**config.mk**
```make
export PLATFORM = asap7
export DESIGN_NAME = ricevitore_seriale_flat
export DESIGN_NICKNAME = d
export VERILOG_FILES = /design/src/rtl/ricevitore_seriale_if.sv /design/src/rtl/ricevitore_seriale.sv /design/src/flat_wrapper.sv
export SDC_FILE = /design/constraint.sdc
export NUM_CORES = 1
export LEC_CHECK = 0
export ABC_AREA = 1
export BUFFER_PORTS_ARGS = -buffer_cell BUFx2_ASAP7_75t_R
export CAP_MARGIN = 10
export CORE_MARGIN = 1
export CORE_UTILIZATION = 30
export CORNER = TC
export DETAILED_ROUTE_END_ITERATION = 16
export GPL_TIMING_DRIVEN = 0
export PLACE_DENSITY = 0.51
export SLEW_MARGIN = 20
export SYNTH_ARGS = -nofsm -noshare
export SYNTH_HDL_FRONTEND = slang
export SYNTH_SLANG_ARGS = --single-unit
```
**constraint.sdc**
```tcl
# times in ps, capacitances in fF
create_clock -name clock -period 420 [get_ports clock]
set_input_delay 63 -clock clock [delete_from_list [all_inputs] [get_ports clock]]
set_output_delay 63 -clock clock [all_outputs]
set_load 2 [all_outputs]
```
**src/rtl/ricevitore_seriale_if.sv**
```systemverilog
// Signal bundle between the serial receiver and its neighbours: the serial
// line coming in and the byte/write-enable pair feeding the 8-bit register.
interface ricevitore_seriale_if;
    logic       rx;
    logic [7:0] data;
    logic       we;
    logic       busy;
    logic       frame_err;

    // Side that drives the serial line and consumes the received bytes.
    modport master (
        output rx,
        input  data,
        input  we,
        input  busy,
        input  frame_err
    );

    // The receiver itself.
    modport slave (
        input  rx,
        output data,
        output we,
        output busy,
        output frame_err
    );
endinterface

```
**src/rtl/ricevitore_seriale.sv**
```systemverilog
// UART-style serial receiver: 1 start bit, 8 data bits LSB first, 1 stop bit.
// A valid frame updates data and pulses we for one cycle. A low stop bit
// pulses frame_err instead, and the receiver then waits for the line to go
// high again so that a break never looks like a new start bit.
module ricevitore_seriale #(
    parameter int CLKS_PER_BIT = 4
) (
    input  logic                  clock,
    input  logic                  reset,
    ricevitore_seriale_if.slave   bus
);

    localparam int HALF  = CLKS_PER_BIT / 2;
    localparam int CNT_W = (CLKS_PER_BIT > 2) ? $clog2(CLKS_PER_BIT) : 1;

    localparam logic [CNT_W-1:0] HALF_LAST = CNT_W'(HALF - 1);
    localparam logic [CNT_W-1:0] BIT_LAST  = CNT_W'(CLKS_PER_BIT - 1);

    typedef enum logic [2:0] {
        IDLE      = 3'd0,
        START     = 3'd1,
        DATA      = 3'd2,
        STOP      = 3'd3,
        WAIT_HIGH = 3'd4
    } state_t;

    logic             rx_meta_r;
    logic             rx_sync_r;

    state_t           state_r;
    state_t           state_s;
    logic [CNT_W-1:0] cnt_r;
    logic [CNT_W-1:0] cnt_s;
    logic [2:0]       bit_idx_r;
    logic [2:0]       bit_idx_s;
    logic [7:0]       shift_r;
    logic [7:0]       shift_s;
    logic [7:0]       data_r;
    logic [7:0]       data_s;
    logic             we_r;
    logic             we_s;
    logic             ferr_r;
    logic             ferr_s;
    logic             busy_r;

    // Two-flop synchroniser for the asynchronous serial line; resets to idle-high.
    always_ff @(posedge clock) begin
        if (reset) begin
            rx_meta_r <= 1'b1;
            rx_sync_r <= 1'b1;
        end else begin
            rx_meta_r <= bus.rx;
            rx_sync_r <= rx_meta_r;
        end
    end

    // Next-state logic: bit timing, sampling decisions and output pulses.
    always_comb begin
        state_s   = state_r;
        cnt_s     = cnt_r + CNT_W'(1);
        bit_idx_s = bit_idx_r;
        shift_s   = shift_r;
        data_s    = data_r;
        we_s      = 1'b0;
        ferr_s    = 1'b0;

        case (state_r)
            IDLE: begin
                cnt_s = '0;
                if (!rx_sync_r) begin
                    state_s = START;
                end else begin
                    state_s = IDLE;
                end
            end

            START: begin
                // Mid start bit: a line that is already high again was a glitch.
                if (cnt_r == HALF_LAST) begin
                    cnt_s = '0;
                    if (rx_sync_r) begin
                        state_s = IDLE;
                    end else begin
                        state_s   = DATA;
                        bit_idx_s = 3'd0;
                    end
                end else begin
                    state_s = START;
                end
            end

            DATA: begin
                // Shift right so the first (LSB) bit ends up in bit 0.
                if (cnt_r == BIT_LAST) begin
                    cnt_s     = '0;
                    shift_s   = {rx_sync_r, shift_r[7:1]};
                    bit_idx_s = bit_idx_r + 3'd1;
                    if (bit_idx_r == 3'd7) begin
                        state_s = STOP;
                    end else begin
                        state_s = DATA;
                    end
                end else begin
                    state_s = DATA;
                end
            end

            STOP: begin
                if (cnt_r == BIT_LAST) begin
                    cnt_s = '0;
                    if (rx_sync_r) begin
                        data_s  = shift_r;
                        we_s    = 1'b1;
                        state_s = IDLE;
                    end else begin
                        ferr_s  = 1'b1;
                        state_s = WAIT_HIGH;
                    end
                end else begin
                    state_s = STOP;
                end
            end

            WAIT_HIGH: begin
                cnt_s = '0;
                if (rx_sync_r) begin
                    state_s = IDLE;
                end else begin
                    state_s = WAIT_HIGH;
                end
            end

            default: begin
                state_s = IDLE;
                cnt_s   = '0;
            end
        endcase
    end

    // State, counters and registered outputs; reset discards any partial frame.
    always_ff @(posedge clock) begin
        if (reset) begin
            state_r   <= IDLE;
            cnt_r     <= '0;
            bit_idx_r <= 3'd0;
            shift_r   <= 8'h00;
            data_r    <= 8'h00;
            we_r      <= 1'b0;
            ferr_r    <= 1'b0;
            busy_r    <= 1'b0;
        end else begin
            state_r   <= state_s;
            cnt_r     <= cnt_s;
            bit_idx_r <= bit_idx_s;
            shift_r   <= shift_s;
            data_r    <= data_s;
            we_r      <= we_s;
            ferr_r    <= ferr_s;
            busy_r    <= (state_s != IDLE);
        end
    end

    assign bus.data      = data_r;
    assign bus.we        = we_r;
    assign bus.frame_err = ferr_r;
    assign bus.busy      = busy_r;

endmodule

```
**src/flat_wrapper.sv**
```systemverilog
// flat-port wrapper written by rule: the top's interface ports become plain ports
module ricevitore_seriale_flat 
#(
    parameter int CLKS_PER_BIT = 4
)
  (clock, reset, bus_rx, bus_data, bus_we, bus_busy, bus_frame_err);
  ricevitore_seriale_if bus_i ();
  input  logic clock;
  input  logic reset;
  input wire logic [$bits(bus_i.rx)-1:0] bus_rx;
  output wire logic [$bits(bus_i.data)-1:0] bus_data;
  output wire logic [$bits(bus_i.we)-1:0] bus_we;
  output wire logic [$bits(bus_i.busy)-1:0] bus_busy;
  output wire logic [$bits(bus_i.frame_err)-1:0] bus_frame_err;
  assign bus_i.rx = bus_rx;
  assign bus_data = bus_i.data;
  assign bus_we = bus_i.we;
  assign bus_busy = bus_i.busy;
  assign bus_frame_err = bus_i.frame_err;
  ricevitore_seriale #(.CLKS_PER_BIT(CLKS_PER_BIT)) u_core (.clock(clock), .reset(reset), .bus(bus_i));
endmodule
```
# Yosys cells after proc, flatten, opt, wreduce, memory -nomap -nowiden

Index checks and enable logic that the tools add are counted.

Register bits: 29
Word-level logic and storage cells: 49
Input bits: 3

Add/subtract/negate cells: 2
Reductions and logical operators: 8
Bitwise operators: 2
Equal/unequal tests: 10
Mux-type cells: 17

Operator list:

| cell                | number |
|---|---|
| $mux 3              | 5 |
| $pmux 3 s5          | 1 |
| $mux 2              | 4 |
| $eq 3x2->1 const B  | 2 |
| $eq 3x3->1 const B  | 2 |
| $pmux 3 s2          | 1 |
| $mux 1              | 5 |
| $ne 2x1->1 const B  | 2 |
| $pmux 2 s2          | 1 |
| $reduce_and 4->1    | 1 |
| $add 3x1->3 const B | 1 |
| $eq 3x1->1 const B  | 1 |
| $logic_not 3->1     | 1 |
| $reduce_and 3->1    | 1 |
| $reduce_bool 3->1   | 1 |
| $reduce_or 3->1     | 1 |
| $add 2x1->2 const B | 1 |
| $eq 2x1->1 const B  | 1 |
| $eq 2x2->1 const B  | 1 |
| $ne 2x2->1 const B  | 1 |
| $not 1->1           | 2 |
| $reduce_and 2->1    | 1 |
| $reduce_bool 2->1   | 1 |
| $reduce_or 2->1     | 1 |

# Depth between registers and ports, before layout

Gate-level depths: netlist (run 1).

Depth in word-level cells: 5
Depth in mapped cells: 8

# Worst setup path before layout (run 1)

Ideal clock, no wire load.

Kind: register to register
Start: reg u_core.state_r[2]
End: reg u_core.data_r[5] (netlist: u_core.bus.data[5])
Arrival time: 200.0 ps
Slack: 199.7 ps
Clock period less this slack: 220.3 ps
Stages on the path, launching flop included: 7
Path through: DFFHQNx1 > NAND2x2 > NOR2x2 > NAND3x2 > BUFx12f > OAI21x1 > NOR2x2

Cells in the longest elaborated chain, start to end: 2

RTL lines:

| element                    | RTL line                  | text |
|---|---|---|
| from (decl)                | ricevitore_seriale.sv:30  | `state_t state_r;` |
| from (signal assigned)     | ricevitore_seriale.sv:152 | `state_r <= state_s;` |
| $eq 3x2->1                 | ricevitore_seriale.sv:67  | `case (state_r)` |
| $reduce_and 3->1 (no line) | -                         |  |
| to (signal assigned)       | ricevitore_seriale.sv:156 | `data_r <= data_s;` |
| to (decl)                  | ricevitore_seriale.sv:38  | `logic [7:0] data_r;` |

No other way between the ends.
A chain may end at the register's enable or synchronous reset.

# Worst setup path in the final report (run 1)

Same ends and word-level chain as after synthesis.

==> results.md, run 1 <==
- For the worst setup path, the data required time is 458 ps.
- The library cell appearing most often on the critical path is NOR2x2_ASAP7_75t_R.
- The top cell type by total area after synthesis is DFFHQNx1_ASAP7_75t_R.
- The number of detailed-route iterations in the first pass is 2.
- The critical setup path kind is flop to flop.
- The critical path starts at u_core.state_r[2].
- The clock tree synthesis step divided the H-tree into 2 levels.
- The post-cts gate resize count is 0.
- The most used flip-flop cell after synthesis is DFFHQNx1_ASAP7_75t_R.
- Global routing consumed, over all layers together, 3.60% of the routing resources.
- The maximum number of pins on one net before global-route repair is 11.
- The clock input transition at the sequential cells of the worst setup and hold paths is approximately 29 ps.
- From synthesis to final layout, the design area changed by 16.1%.
- STA classifies the critical path startpoint as a flop.
- The portion of the post-synthesis area used by sequential elements is 39.1%.
- The post-CTS setup buffer count is 0.
- The commonest cells after synthesis are DFFHQNx1_ASAP7_75t_R, INVx1_ASAP7_75t_R, NOR2x1_ASAP7_75t_R, NAND2x1_ASAP7_75t_R, OAI21x1_ASAP7_75t_R.
- The logic gate share of total power is 5.2%.
- The number of stages on the worst hold path is 2.
- The congestion estimate from routability-driven global placement came to ~0.51.
- Of the total power, the clock network draws approximately two fifths.
- The average detailed-routed wire length per instance is between 1 and 1.5 µm.
- Setup total negative slack on the finished layout was measured at 0 ps.
- In this run the critical register-to-register path is launched from u_core.state_r[2].
- The clock passes through at most 2 buffers.
- The HPWL after detailed placement is ~230 µm.
- The slowest library cell on the worst path is DFFHQNx1_ASAP7_75t_R.
- The number of filler cells placed in the layout is about 340.
- The tree built by TritonCTS fans out to 29 sinks.
- Synthesis handed over a netlist of 160 instances.
- Derived from the worst setup path, the maximum achievable clock frequency is between 4 and 5 GHz.
- The core region is 70.5 µm².
- Power spread over the standard cell area amounts to just under 6000 mW/mm².
- At the later pin of the worst-skew pair, clock insertion delay measures 50 ps.
- The synthesized netlist net count is between 150 and 200.
- The post-layout total power is roughly 150 µW.
- The reg-to-reg critical path endpoint is u_core.bus.data[5].
- STA classifies the critical path endpoint as a flop.
- Of the post-synthesis cell area, the dominant cell type holds around 39%.
- The average cell area after synthesis is approximately 0.14 µm².
- For the worst setup path, the data arrival time is 274 ps.
- The path category of the worst min-delay check is primary input to flop.
- The count of input and output buffers is 12.
- The leftover overflow at the end of global routing is 0.
- The number of clock buffers added by TritonCTS is 5.
- Pin placement for this block handled 14 I/O pins.
- The share of final-layout standard cells stronger than drive strength 1 is 31.7%.
- The final net count is about 180.
- In this run, flip-flops and latches consume between 50% and 60% of the power.
- The CTS tree is done.
- The post-route fraction of the period consumed by the critical path is between 50% and 60%.
- The number of global-route vias before repair was about 1200.
- The iteration-0 DRC count of the detailed router is 6.
- The number of max-cap violations is 0.
- The clock period minus final worst setup slack is approximately 240 ps.
- The final routed DRC violation total is 0.
- For this run, the slowest stage of the critical path takes 82 ps.
- The number of inserted diodes is 0.
- The headroom to the max-slew limit is just under 80%.
- The synthesized design contains 29 register bits.
- The wire length of the first global-routing pass is approximately 500 µm.
- The switching power is 34.4 µW.
- The flow ran to the end, and the final reports show no timing, DRC or antenna violations.
- Yosys instantiated no cell more often than DFFHQNx1_ASAP7_75t_R.
- The worst-case reg-to-reg path depth is 6.
- For this run, the number of Yosys warnings is 1.
- The routed design has a little under 300 µm of wire.
- In this run the vertical extent of the chip is about 10 µm.
- The clock tree root buffer cell is BUFx2_ASAP7_75t_R.
- Setup violations remaining at the end of the flow were counted as 0.
- The internal power is approximately 110 µW.
- The wire length the detailed router placed on M2 is around 130 µm.
- In this run, distinct cell masters in the synthesized netlist total 25.
- The capturing element of the worst setup path is u_core.bus.data[5].
- The pin slew with the least headroom to its limit is around 73 ps.
- The final number of max-transition violations is 0.
- The total length of routed M4 wires is 13 µm.
- For this design, the CTS-stage hold fixing added 0 buffers.
- The hold violation count in the final report came to 0.
- The die area is between 100 and 150 µm².
- In this run the horizontal extent of the chip is 10.5 µm.
- The count of nets left with antenna violations once routing finished came out at 0.
- Setup repair after global routing left no endpoint under its margin.
- The signal on the critical path passes through NAND2x2, NOR2x2, NAND3x2, BUFx12f, OAI21x1, NOR2x2.
- Net switching is between 20% and 30% of the power.
- Along the worst path, the maximum fanout reaches 10.
- The post-synth design cell area is 21.6 µm².
- Detailed routing placed a total of between 100 and 150 µm of wire on M3.
- The largest voltage drop on the vdd net is roughly 1200 µV.
- The slack of the worst reg-to-reg path is between 150 and 200 ps.
- The largest clock skew in the final design is roughly 3.8 ps.
- Across all layers, the routed design uses between 1000 and 1500 vias.
- The initial core utilization is 30.6%.
- After synthesis, the cell types taking the most area are DFFHQNx1_ASAP7_75t_R, NOR2x1_ASAP7_75t_R, OAI21x1_ASAP7_75t_R.
- The leakage power total is approximately 0.023 µW.
- Counting flops with an async set or reset pin after synthesis yields a share of 0%.
- In the routed layout, each cell is associated on average with a via count of 4.90.
- The floorplan has 31 rows.
[registers in the layout, indices dropped and copies added, names as in the netlist]
signal                flops
u_core.bus.data           8
u_core.cnt_r              2
u_core.bus.busy           1
u_core.bus.we             1
u_core.shift_r            8
u_core.bus.frame_err      1
u_core.rx_sync_r          1
u_core.bit_idx_r          3
u_core.state_r            3
u_core.rx_meta_r          1
[cells in the final DEF, fill, tap and decap left out, types with 6 or more instances in the layout]
| master | count |
|---|---|
| DFFHQNx1_ASAP7_75t_R | 29 |
| INVx1_ASAP7_75t_R | 25 |
| NOR2x1_ASAP7_75t_R | 22 |
| BUFx2_ASAP7_75t_R | 18 |
| NAND2x1_ASAP7_75t_R | 13 |
| OAI21x1_ASAP7_75t_R | 11 |
| AOI21x1_ASAP7_75t_R | 8 |
| AOI211x1_ASAP7_75t_R | 7 |
| AND2x2_ASAP7_75t_R | 7 |
| NOR2x2_ASAP7_75t_R | 6 |
[final cells by class]
class	instances	area, µm²	area share, %
tap	62	1.81	7.21
inverter	31	1.47	5.87
sequential	29	8.46	33.7
buffer	7	1.04	4.13
clock buffer	8	0.802	3.20
multi-input combinational	93	10.6	42.4
timing repair buffer	12	0.875	3.49
[critical path, delay by kind of cell (launching register included)]
| kind | cells | cell delay, ps |
|---|---|---|
| buffers and inverters | 1 | 29 |
| and+or+nand+nor | 4 | 93 |
| DFF | 1 | 82 |
| AOI/OAI and AO/OA | 1 | 15 |
[logic make-up after synthesis]
group                  after synthesis  share of synthesized area (%)
AND/OR/NAND/NOR                     63                           31.3
buffers and inverters               38                           11.6
AO/OA/AOI/OAI                       29                           17.2
flip-flops                          29                           39.1
XOR/XNOR                             1                          0.742
[worst min-delay path by stage]
stage	from	slack, ps	to
after global routing	bus_rx	29	u_core.rx_meta_r
after floorplan	u_core.rx_meta_r	46	u_core.rx_sync_r
after detailed placement	u_core.rx_meta_r	47	u_core.rx_sync_r
after global placement	u_core.rx_meta_r	47	u_core.rx_sync_r
final	bus_rx	32	u_core.rx_meta_r
after CTS	bus_rx	32	u_core.rx_meta_r
[power groups by stage]
stage	sequential, µW	clock (µW)	combinational [µW]
2_1_floorplan	86.0	0	6.83
3_3_place_gp	86.0	0	7.77
3_5_place_dp	86.0	0	7.79
4_1_cts	82.4	60.7	7.82
5_1_grt	82.4	63.5	8.09
6_report	82.4	59.3	7.71
[layer usage]
| layer | vias to the layer above | GRT usage (%) | part of all wire, % |
|---|---|---|---|
| M1 | 521 | - | - |
| M2 | 619 | 7.56 | 43 |
| M3 | 31 | 6.85 | 47 |
| M4 | 14 | 1.10 | 4.4 |
| M5 | 0 | 2.18 | 5.1 |
| M6 | 0 | 0 | 0 |
| M7 | - | 0 | 0 |
[through the flow]
stage / util (%) / hold WS [ps] / instances / setup slack (ps) / area (µm²)
6_report: 35.6 / 32.3 / 242 / 184 / 25.1
5_1_grt: 35.6 / 29.3 / 242 / 172 / 25.1
4_1_cts: 35.6 / 31.6 / 242 / 183 / 25.1
3_5_place_dp: 34.4 / 46.6 / 234 / 183 / 24.3
3_3_place_gp: 34.4 / 47.3 / 234 / 185 / 24.3
2_1_floorplan: - / 45.7 / 160 / 200 / 21.6
Note: power is estimated with default switching activity, not from simulation.
==> run 2, diff against run 1 <==
--- a/config.mk
+++ b/config.mk
@@ -5,7 +5,7 @@
 export SDC_FILE = /design/constraint.sdc
 export NUM_CORES = 1
 export LEC_CHECK = 0
-export ABC_AREA = 1
+export ABC_AREA = 0
 export BUFFER_PORTS_ARGS = -buffer_cell BUFx2_ASAP7_75t_R
 export CAP_MARGIN = 10
 export CORE_MARGIN = 1
==> constraint.sdc (replaced) <==
# times in ps, capacitances in fF
create_clock -name clock -period 240 [get_ports clock]
set_input_delay 36 -clock clock [delete_from_list [all_inputs] [get_ports clock]]
set_output_delay 36 -clock clock [all_outputs]
set_load 2 [all_outputs]
==> run 2 against run 1 <==
Against the previous run:
- flip-flop and latch count unchanged
- core utilization grew 3.5 points
- non-clock buffer count up 15
- global-route usage up 0.22 points
- cell area is 8.4% lower
- combinational power grew 30%
- clock power grew 42%
- critical path depth grew 1
- synthesized area down 15%
- synthesized cell count shrank 13%
- sequential share of layout area rose by 3.1 points
- hold slack lost 28 ps
- critical path type unchanged
- critical endpoint is now u_core.shift_r[5]
- largest power group unchanged
==> results.md, run 2 <==
- The number of instances in the synthesized netlist is 139 (-13%).
- The worst hold path begins at bus_rx.
- The critical path data required time is 277 ps (-181 ps).
- The number of stages on the worst hold path came to 2 (unchanged).
- The library cell used most frequently in the layout, excluding fill and tap cells, is DFFHQNx1_ASAP7_75t_R.
- In this run the critical register-to-register path is launched from u_core.state_r[0].
- The reg-to-reg critical path endpoint is u_core.shift_r[5].
- The number of max-cap violations was 0 (unchanged).
- The depth of the CTS H-tree is 2 (unchanged).
- The highest fanout seen on the critical path came to 10 (unchanged).
- The clock period minus final worst setup slack came to 234 ps (-2.04 ps).
- The headroom to the max-slew limit was 82.2% (+4.8 points).
- The logic gate share of total power is 4.2% (-1.0 points).
- The number of cells after detailed placement is 207 (-12%).
- The combined global-route utilization of all metal layers is 3.81% (+0.22 points).
- The wire length of the first global-routing pass is 470 µm (-6.2%).
- The switching power is 55.7 µW (+62%).
- The share of final-layout standard cells stronger than drive strength 1 is 44.4% (+13 points).
- The average detailed-routed wire length per instance is 1.24 µm (+1.2%).
- The post-synth design cell area is 18.4 µm² (-15%).
- The category of the worst setup path launch point is a flop.
- The final routed DRC violation total came to 0 (unchanged).
- From synthesis to final layout, the design area changed by 24.7%.
- The via total after detailed routing was 1196 (+0.93%).
- The number of inserted diodes is 0 (unchanged).
- By count the netlist is led by DFFHQNx1_ASAP7_75t_R, INVx1_ASAP7_75t_R, OA211x2_ASAP7_75t_R, NAND2x1_ASAP7_75t_R.
- The clock input transition at the sequential cells of the worst setup and hold paths was 29 ps (about the same).
- The critical path arrival is 271 ps (-4 ps).
- The slowest library cell on the worst path is DFFHQNx1_ASAP7_75t_R.
- The initial core utilization is 31.4% (+0.73 points).
- The clock sink count came to 29 (unchanged).
- The wire length after detailed routing came to 282 µm (-5.1%).
- The endpoint of the worst hold path is u_core.rx_meta_r.
- The pin slew with the least headroom to its limit is 57.1 ps (-15.5 ps).
- The CTS tree is done.
- The portion of the post-synthesis area used by sequential elements is 45.8% (+6.7 points).
- The post-synthesis cell type count is 26 (+4.0%).
- The leakage power total came to 0.0247 µW (+7.3%).
- The biggest area contributor in the post-synthesis netlist is DFFHQNx1_ASAP7_75t_R.
- The overall die height is 9.84 µm (-6.2%).
- The most common cell in the netlist is DFFHQNx1_ASAP7_75t_R.
- The worst-case reg-to-reg path depth is 7 (+1).
- The placeable core region was 58.8 µm² (-17%).
- The synthesized netlist net count was 142 (-13%).
- The maximum number of pins on one net before global-route repair is 11 (unchanged).
- The net switching fraction of the power is 23.4% (+0.33 points).
- The width of the die was 9.84 µm (-6.2%).
- The leftover overflow at the end of global routing is 0 (unchanged).
- The cell sitting at the root of the clock tree is a BUFx2_ASAP7_75t_R.
- STA classifies the critical path endpoint as a flop.
- The critical setup path kind is flop to flop.
- The longest individual stage delay on the worst path was 58 ps (-24 ps).
- The final antenna-violating net count was 0 (unchanged).
- The largest clock skew in the final design is 5.07 ps (+1.26 ps).
- The number of filler cells placed in the layout is 306 (-11%).
- The slack of the worst reg-to-reg path is 6 ps (-178 ps).
- The detail-routed via count per cell is 5.27 (+7.6%).
- The share of the synthesized area in the top cell type was 45.8% (+6.7 points).
- The iteration-0 DRC count of the detailed router came to 22 (+16).
- The path category of the worst min-delay check is primary input to flop.
- The number of detailed-route iterations in the first pass is 3 (+1).
- The total I/O pin count was 14 (unchanged).
- The post-route fraction of the period consumed by the critical path is 97.6% (+41 points).
- The area taken by multi-input logic gates was 7.67 µm² (-28%).
- Counting stages on the worst path, the most repeated cell is BUFx6f_ASAP7_75t_R.
- The highest attainable clock frequency is 4.27 GHz (+0.87%).
- Setup repair after global routing could not meet its margin everywhere.
- The count of input and output buffers was 12 (unchanged).
- The number of global-route vias before repair is 1104 (-5.4%).
- The final number of max-transition violations is 0 (unchanged).
- The internal power is 182 µW (+59%).
- The top cell types in the final layout, fill and taps aside, are DFFHQNx1_ASAP7_75t_R, INVx1_ASAP7_75t_R, BUFx2_ASAP7_75t_R.
- The final net count is 173 (-4.9%).
- The summed area of non-filler cells in the final layout is 23.0 µm² (-8.4%).
- The clock network fraction of total power is 35.3% (-4.4 points).
- Sorting the synthesized cells by area gives the leading types as DFFHQNx1_ASAP7_75t_R, OA211x2_ASAP7_75t_R, NAND2x1_ASAP7_75t_R.
- The placement row count came to 28 (-9.7%).
- The source-to-sink clock delay at the later pin of the worst-skew pair is 50 ps (about the same).
- The power per standard cell area is 10400 mW/mm² (+74%).
- The largest voltage drop on the vdd net was 1830 µV (+55%).
- The proportion of synthesized flip-flops having asynchronous set or reset is 0% (unchanged).
- The die area came to 96.8 µm² (-12%).
- The maximum root-to-sink buffer count is 2 (unchanged).
- The number of clock buffers inserted by TritonCTS came to 5 (unchanged).
- The HPWL after detailed placement is 199 µm (-13%).
- The critical path goes through BUFx6f, INVx4, OR4x2, BUFx6f, BUFx12f, NAND2x1, OA211x2.
- The share of power burned in registers is 60.5% (+5.3 points).
- The final instance count without filler cells came to 227 (-6.2%).
- The predominant post-synthesis flop cell is DFFHQNx1_ASAP7_75t_R.
- The average cell area after synthesis is 0.133 µm² (-1.7%).
- The run finished with clean final reports.
- The cell area reported after detailed placement was 21.1 µm² (-13%).
- The flip-flop and latch area is 8.46 µm² (unchanged).
- The final number of setup-violating endpoints is 0 (unchanged).
- The hold violation count in the final report is 0 (unchanged).
- The worst-case hold slack came to 4.78 ps (-27.5 ps).
- The final weighted congestion of routability-driven global placement was 0.492 (-4.4%).
- The number of synthesis warnings came to 1 (unchanged).
- The total of flip-flops plus latches after synthesis is 29 (unchanged).
## run 2: cell count changes in the layout (fill, tap and decap cells not counted), sizes merged, moves of 2 or more
cell and delta:
AND2 -5, AND3 +5, AOI21 -6, AOI211 -5
BUF +14, INV -4, NAND3 -4, NOR2 -24
OA211 +20, OAI21 -11, OR2 +4, OR4 +2
## run 2: cell type report
class	count	share of cell area, %
well taps	56	7.10
clock inverters	1	0.317
flip-flops and latches	29	36.8
multi-input cells	74	33.4
plain buffers	10	6.09
inverters	26	5.14
clock buffers	7	2.41
repair buffers	24	8.81
## run 2: metal layers
layer	vias up	global-route usage, %	routed length (µm)
M2	619	7.72	115
M5	0	1.47	9
M4	12	2.08	20
M3	49	7.40	137
M6	0	0	0
M7	-	0	0
M1	516	-	-
## run 2: metrics by stage
stage                     power (µW)  utilization [%]  TNS (ps)  worst slack [ps]
after global routing             244             39.1     -1.34             -1.01
after CTS                        240             38.0         0              1.79
after floorplan                  158                -         0             0.949
final                            238             39.1         0              5.74
after detailed placement         159             35.8     -25.9             -9.88
after global placement           159             35.8     -23.1             -9.08
## run 2: worst max-delay path: cells and delay by family, from the launching register on
kind | cells | cell delay [ps]
AO/OA/AOI/OAI | 1 | 27
buffers and inverters | 4 | 75
flip-flops | 1 | 58
AND/OR/NAND/NOR | 2 | 56
## run 2: kinds of logic (layout without fill, tap and decap cells)
family	after synthesis	after routing	synth area share [%]
xor gates and xnor gates	1	1	0.870
DFF	29	29	45.8
and+or+nand+nor	43	43	20.9
AOI/OAI and AO/OA	30	30	19.5
buffers and inverters	36	68	12.9
## run 2: worst max path at each step
stage / startpoint / to / depth (start not counted)
floorplan: u_core.cnt_r[1] / u_core.bus.data[5] / 6
global placement: u_core.cnt_r[1] / u_core.bus.data[5] / 6
detailed placement: u_core.cnt_r[1] / u_core.bus.data[5] / 6
CTS: u_core.state_r[0] / u_core.shift_r[5] / 7
global route: u_core.state_r[0] / u_core.shift_r[5] / 7
finish: u_core.state_r[0] / u_core.shift_r[5] / 7
## run 2: power groups by stage
stage	clock, µW	combinational [µW]	sequential (µW)
2_1_floorplan	0	7.42	150
6_report	84.0	10.0	144
3_5_place_dp	0	8.94	150
5_1_grt	89.4	10.6	144
3_3_place_gp	0	8.89	150
4_1_cts	86.4	9.58	144
## run 2: what timing repair did
| item | 4_1_cts | 5_1_grt |
|---|---|---|
| hold buffers | 1 | 0 |
| setup buffers | 5 | 6 |
| endpoints found under the setup margin | 3 | 5 |
| resized for setup | 1 | 3 |
| endpoints found under the hold margin | 3 | 0 |
==> run 3, diff against run 2 <==
--- a/config.mk
+++ b/config.mk
@@ -6,14 +6,15 @@
 export NUM_CORES = 1
 export LEC_CHECK = 0
 export ABC_AREA = 0
-export BUFFER_PORTS_ARGS = -buffer_cell BUFx2_ASAP7_75t_R
 export CAP_MARGIN = 10
 export CORE_MARGIN = 1
 export CORE_UTILIZATION = 30
 export CORNER = TC
 export DETAILED_ROUTE_END_ITERATION = 16
+export DONT_BUFFER_PORTS = 1
 export GPL_TIMING_DRIVEN = 0
-export PLACE_DENSITY = 0.51
+export MAX_ROUTING_LAYER = M5
+export PLACE_DENSITY = 0.49
 export SLEW_MARGIN = 20
 export SYNTH_ARGS = -nofsm -noshare
 export SYNTH_HDL_FRONTEND = slang
==> run 3 against run 2 <==
Against the previous run:
- first-iteration DRC count fell by 45%
- combinational power barely moved
- clock power rose by 50%
- register-to-register slack barely moved
- cell area fell by 3.4%
- hold slack improved by 3.9 ps
- sequential share of layout area rose by 1.3 points
- critical endpoint is now u_core.bus.data[5]
- largest cell class unchanged
==> results.md, run 3 (synthesis results as in run 2) <==
- The iteration-0 DRC count of the detailed router is 12 (-45%).
- Leaving out fill and tap cells, the most frequent cells in the layout are DFFHQNx1_ASAP7_75t_R, INVx1_ASAP7_75t_R, OA211x2_ASAP7_75t_R.
- The setup total negative slack is 0 ps (unchanged).
- The worst-case hold slack came to 8.71 ps (+3.93 ps).
- The area taken by multi-input logic gates came to 7.61 µm² (-0.76%).
- Compared with the post-synthesis result, the final layout area differs by 20.5%.
- The cell area reported after detailed placement is 20.2 µm² (-4.2%).
- The highest attainable clock frequency is 4.25 GHz (-0.40%).
- The critical path data required time came to 280 ps (+3 ps).
- The placeable core region was 58.8 µm² (unchanged).
- The final instance count without filler cells is 214 (-5.7%).
- The clock input transition at the sequential cells of the worst setup and hold paths is 31 ps (+2 ps).
- The leakage power total was 0.0229 µW (-7.2%).
- The number of max-cap violations is 0 (unchanged).
- The clock sink count is 29 (unchanged).
- The highest fanout seen on the critical path is 10 (unchanged).
- The placement row count was 28 (unchanged).
- The switching power came to 60.1 µW (+7.9%).
- The overall die height is 9.84 µm (unchanged).
- The HPWL after detailed placement is 212 µm (+6.3%).
- The wire length of the first global-routing pass came to 498 µm (+6.0%).
- The number of global-route vias before repair is 1086 (-1.6%).
- The final net count is 160 (-7.5%).
- The total I/O pin count is 14 (unchanged).
- The logic gate share of total power is 3.7% (-0.5 points).
- The net switching fraction of the power came to 21.5% (-1.9 points).
- The worst setup path is captured at a flop.
- The largest individual stage delay along the critical path comes from the cell DFFHQNx1_ASAP7_75t_R.
- The source-to-sink clock delay at the later pin of the worst-skew pair is 51 ps (about the same).
- The headroom to the max-slew limit is 81.8% (-0.35 points).
- The final number of setup-violating endpoints is 0 (unchanged).
- The flip-flop and latch area is 8.46 µm² (unchanged).
- The final routed DRC violation total is 0 (unchanged).
- The summed area of non-filler cells in the final layout is 22.2 µm² (-3.4%).
- The hold violation count in the final report is 0 (unchanged).
- The maximum number of pins on one net before global-route repair is 11 (unchanged).
- The detail-routed via count per cell is 5.46 (+3.6%).
- The width of the die came to 9.84 µm (unchanged).
- The via total after detailed routing was 1168 (-2.3%).
- The leftover overflow at the end of global routing is 0 (unchanged).
- Traced cell by cell, the critical path runs through OR2x2, OR5x1, BUFx6f, BUFx12f, NAND2x1, OA211x2.
- The power per standard cell area is 12600 mW/mm² (+22%).
- The clock network fraction of total power is 44.9% (+9.6 points).
- The CTS tree is done.
- Setup repair after global routing left no endpoint under its margin.
- The number of detailed-route iterations in the first pass is 3 (unchanged).
- The largest clock skew in the final design is 4.87 ps (-0.202 ps).
- The category of the worst setup path launch point is a flop.
- The post-route fraction of the period consumed by the critical path is 98.0% (+0.39 points).
- The root buffer cell chosen for the clock tree is BUFx2_ASAP7_75t_R.
- The final weighted congestion of routability-driven global placement came to 0.526 (+7.0%).
- The pin slew with the least headroom to its limit is 58.2 ps (+1.13 ps).
- The flow ran to the end, and the final reports show no timing, DRC or antenna violations.
- The final number of max-transition violations is 0 (unchanged).
- The average detailed-routed wire length per instance came to 1.41 µm (+14%).
- The share of final-layout standard cells stronger than drive strength 1 is 39.2% (-5.2 points).
- The library cell used most frequently in the layout, excluding fill and tap cells, is DFFHQNx1_ASAP7_75t_R.
- The longest individual stage delay on the worst path is 61 ps (+3 ps).
- The combined global-route utilization of all metal layers was 5.29% (+1.5 points).
- The internal power came to 220 µW (+20%).
- The number of cells after detailed placement is 195 (-5.8%).
- The wire length after detailed routing is 302 µm (+7.1%).
- The depth of the CTS H-tree is 2 (unchanged).
- The final antenna-violating net count is 0 (unchanged).
- The critical setup path kind is flop to flop.
- The die area is 96.8 µm² (unchanged).
- The maximum root-to-sink buffer count is 2 (unchanged).
- The path category of the worst min-delay check is primary input to flop.
- The clock period minus final worst setup slack was 235 ps (+0.930 ps).
- The critical path arrival was 275 ps (+4 ps).
- The number of inserted diodes is 0 (unchanged).
- The share of power burned in registers is 51.5% (-9.0 points).
- The largest voltage drop on the vdd net was 4120 µV (+130%).
- The number of clock buffers inserted by TritonCTS is 5 (unchanged).
- The number of filler cells placed in the layout is 283 (-7.5%).
- The initial core utilization was 31.4% (unchanged).
- The count of input and output buffers is 0 (-12).
==> run 3: stage by stage <==
step | setup WS [ps] | total power, µW | utilization (%)
after floorplan | 0.949 | 158 | -
after global placement | -11.1 | 159 | 34.4
after detailed placement | -10.5 | 159 | 34.4
after CTS | 0.0480 | 281 | 36.7
after global routing | 0.656 | 287 | 37.8
final | 4.81 | 280 | 37.8
==> run 3: timing repair <==
action	CTS	global route
endpoints found under the hold margin	4	1
gates resized for setup	0	1
endpoints found under the setup margin	3	2
hold buffers	2	1
setup buffers	3	5
==> run 3: routing by layer <==
layer	global-route usage, %	vias to the layer above	wire length, µm
M7	-	-	0
M6	-	0	0
M5	1.86	0	12
M4	2.16	12	22
M3	6.79	30	135
M2	9.30	636	132
M1	-	490	-
==> run 3: final timing paths <==
kind	start	endpoint	slack [ps]	depth (start not counted)
worst max register to register	u_core.cnt_r[1]	u_core.bus.data[5]	5	6
worst min register to register	u_core.rx_meta_r	u_core.rx_sync_r	45	1
worst min-delay path	reset	u_core.bus.we	9	3
worst max-delay path	u_core.cnt_r[1]	u_core.bus.data[5]	5	6
==> run 3: power by group through the flow <==
stage                     combinational, µW  clock, µW  sequential [µW]
after CTS                              8.99        128              144
after floorplan                        7.42          0              150
after global routing                   10.7        132              144
after detailed placement               8.38          0              150
final                                  10.3        126              144
after global placement                 8.36          0              150
==> run 3: area by class of cell <==
cell class                      instances  area share, %
Inverter                               26           5.18
Buffer                                 10           6.30
Timing Repair Buffer                   11           4.40
Tap cell                               56           7.35
Multi-Input combinational cell         74           34.3
Clock buffer                            7           4.13
Clock inverter                          1          0.328
Sequential cell                        29           38.1
==> run 3: critical path: cells and delay by family (launching register included) <==
family | cells | cell delay [ps]
buffers and inverters | 2 | 47
AOI/OAI and AO/OA | 1 | 28
and+or+nand+nor | 3 | 84
DFF | 1 | 61
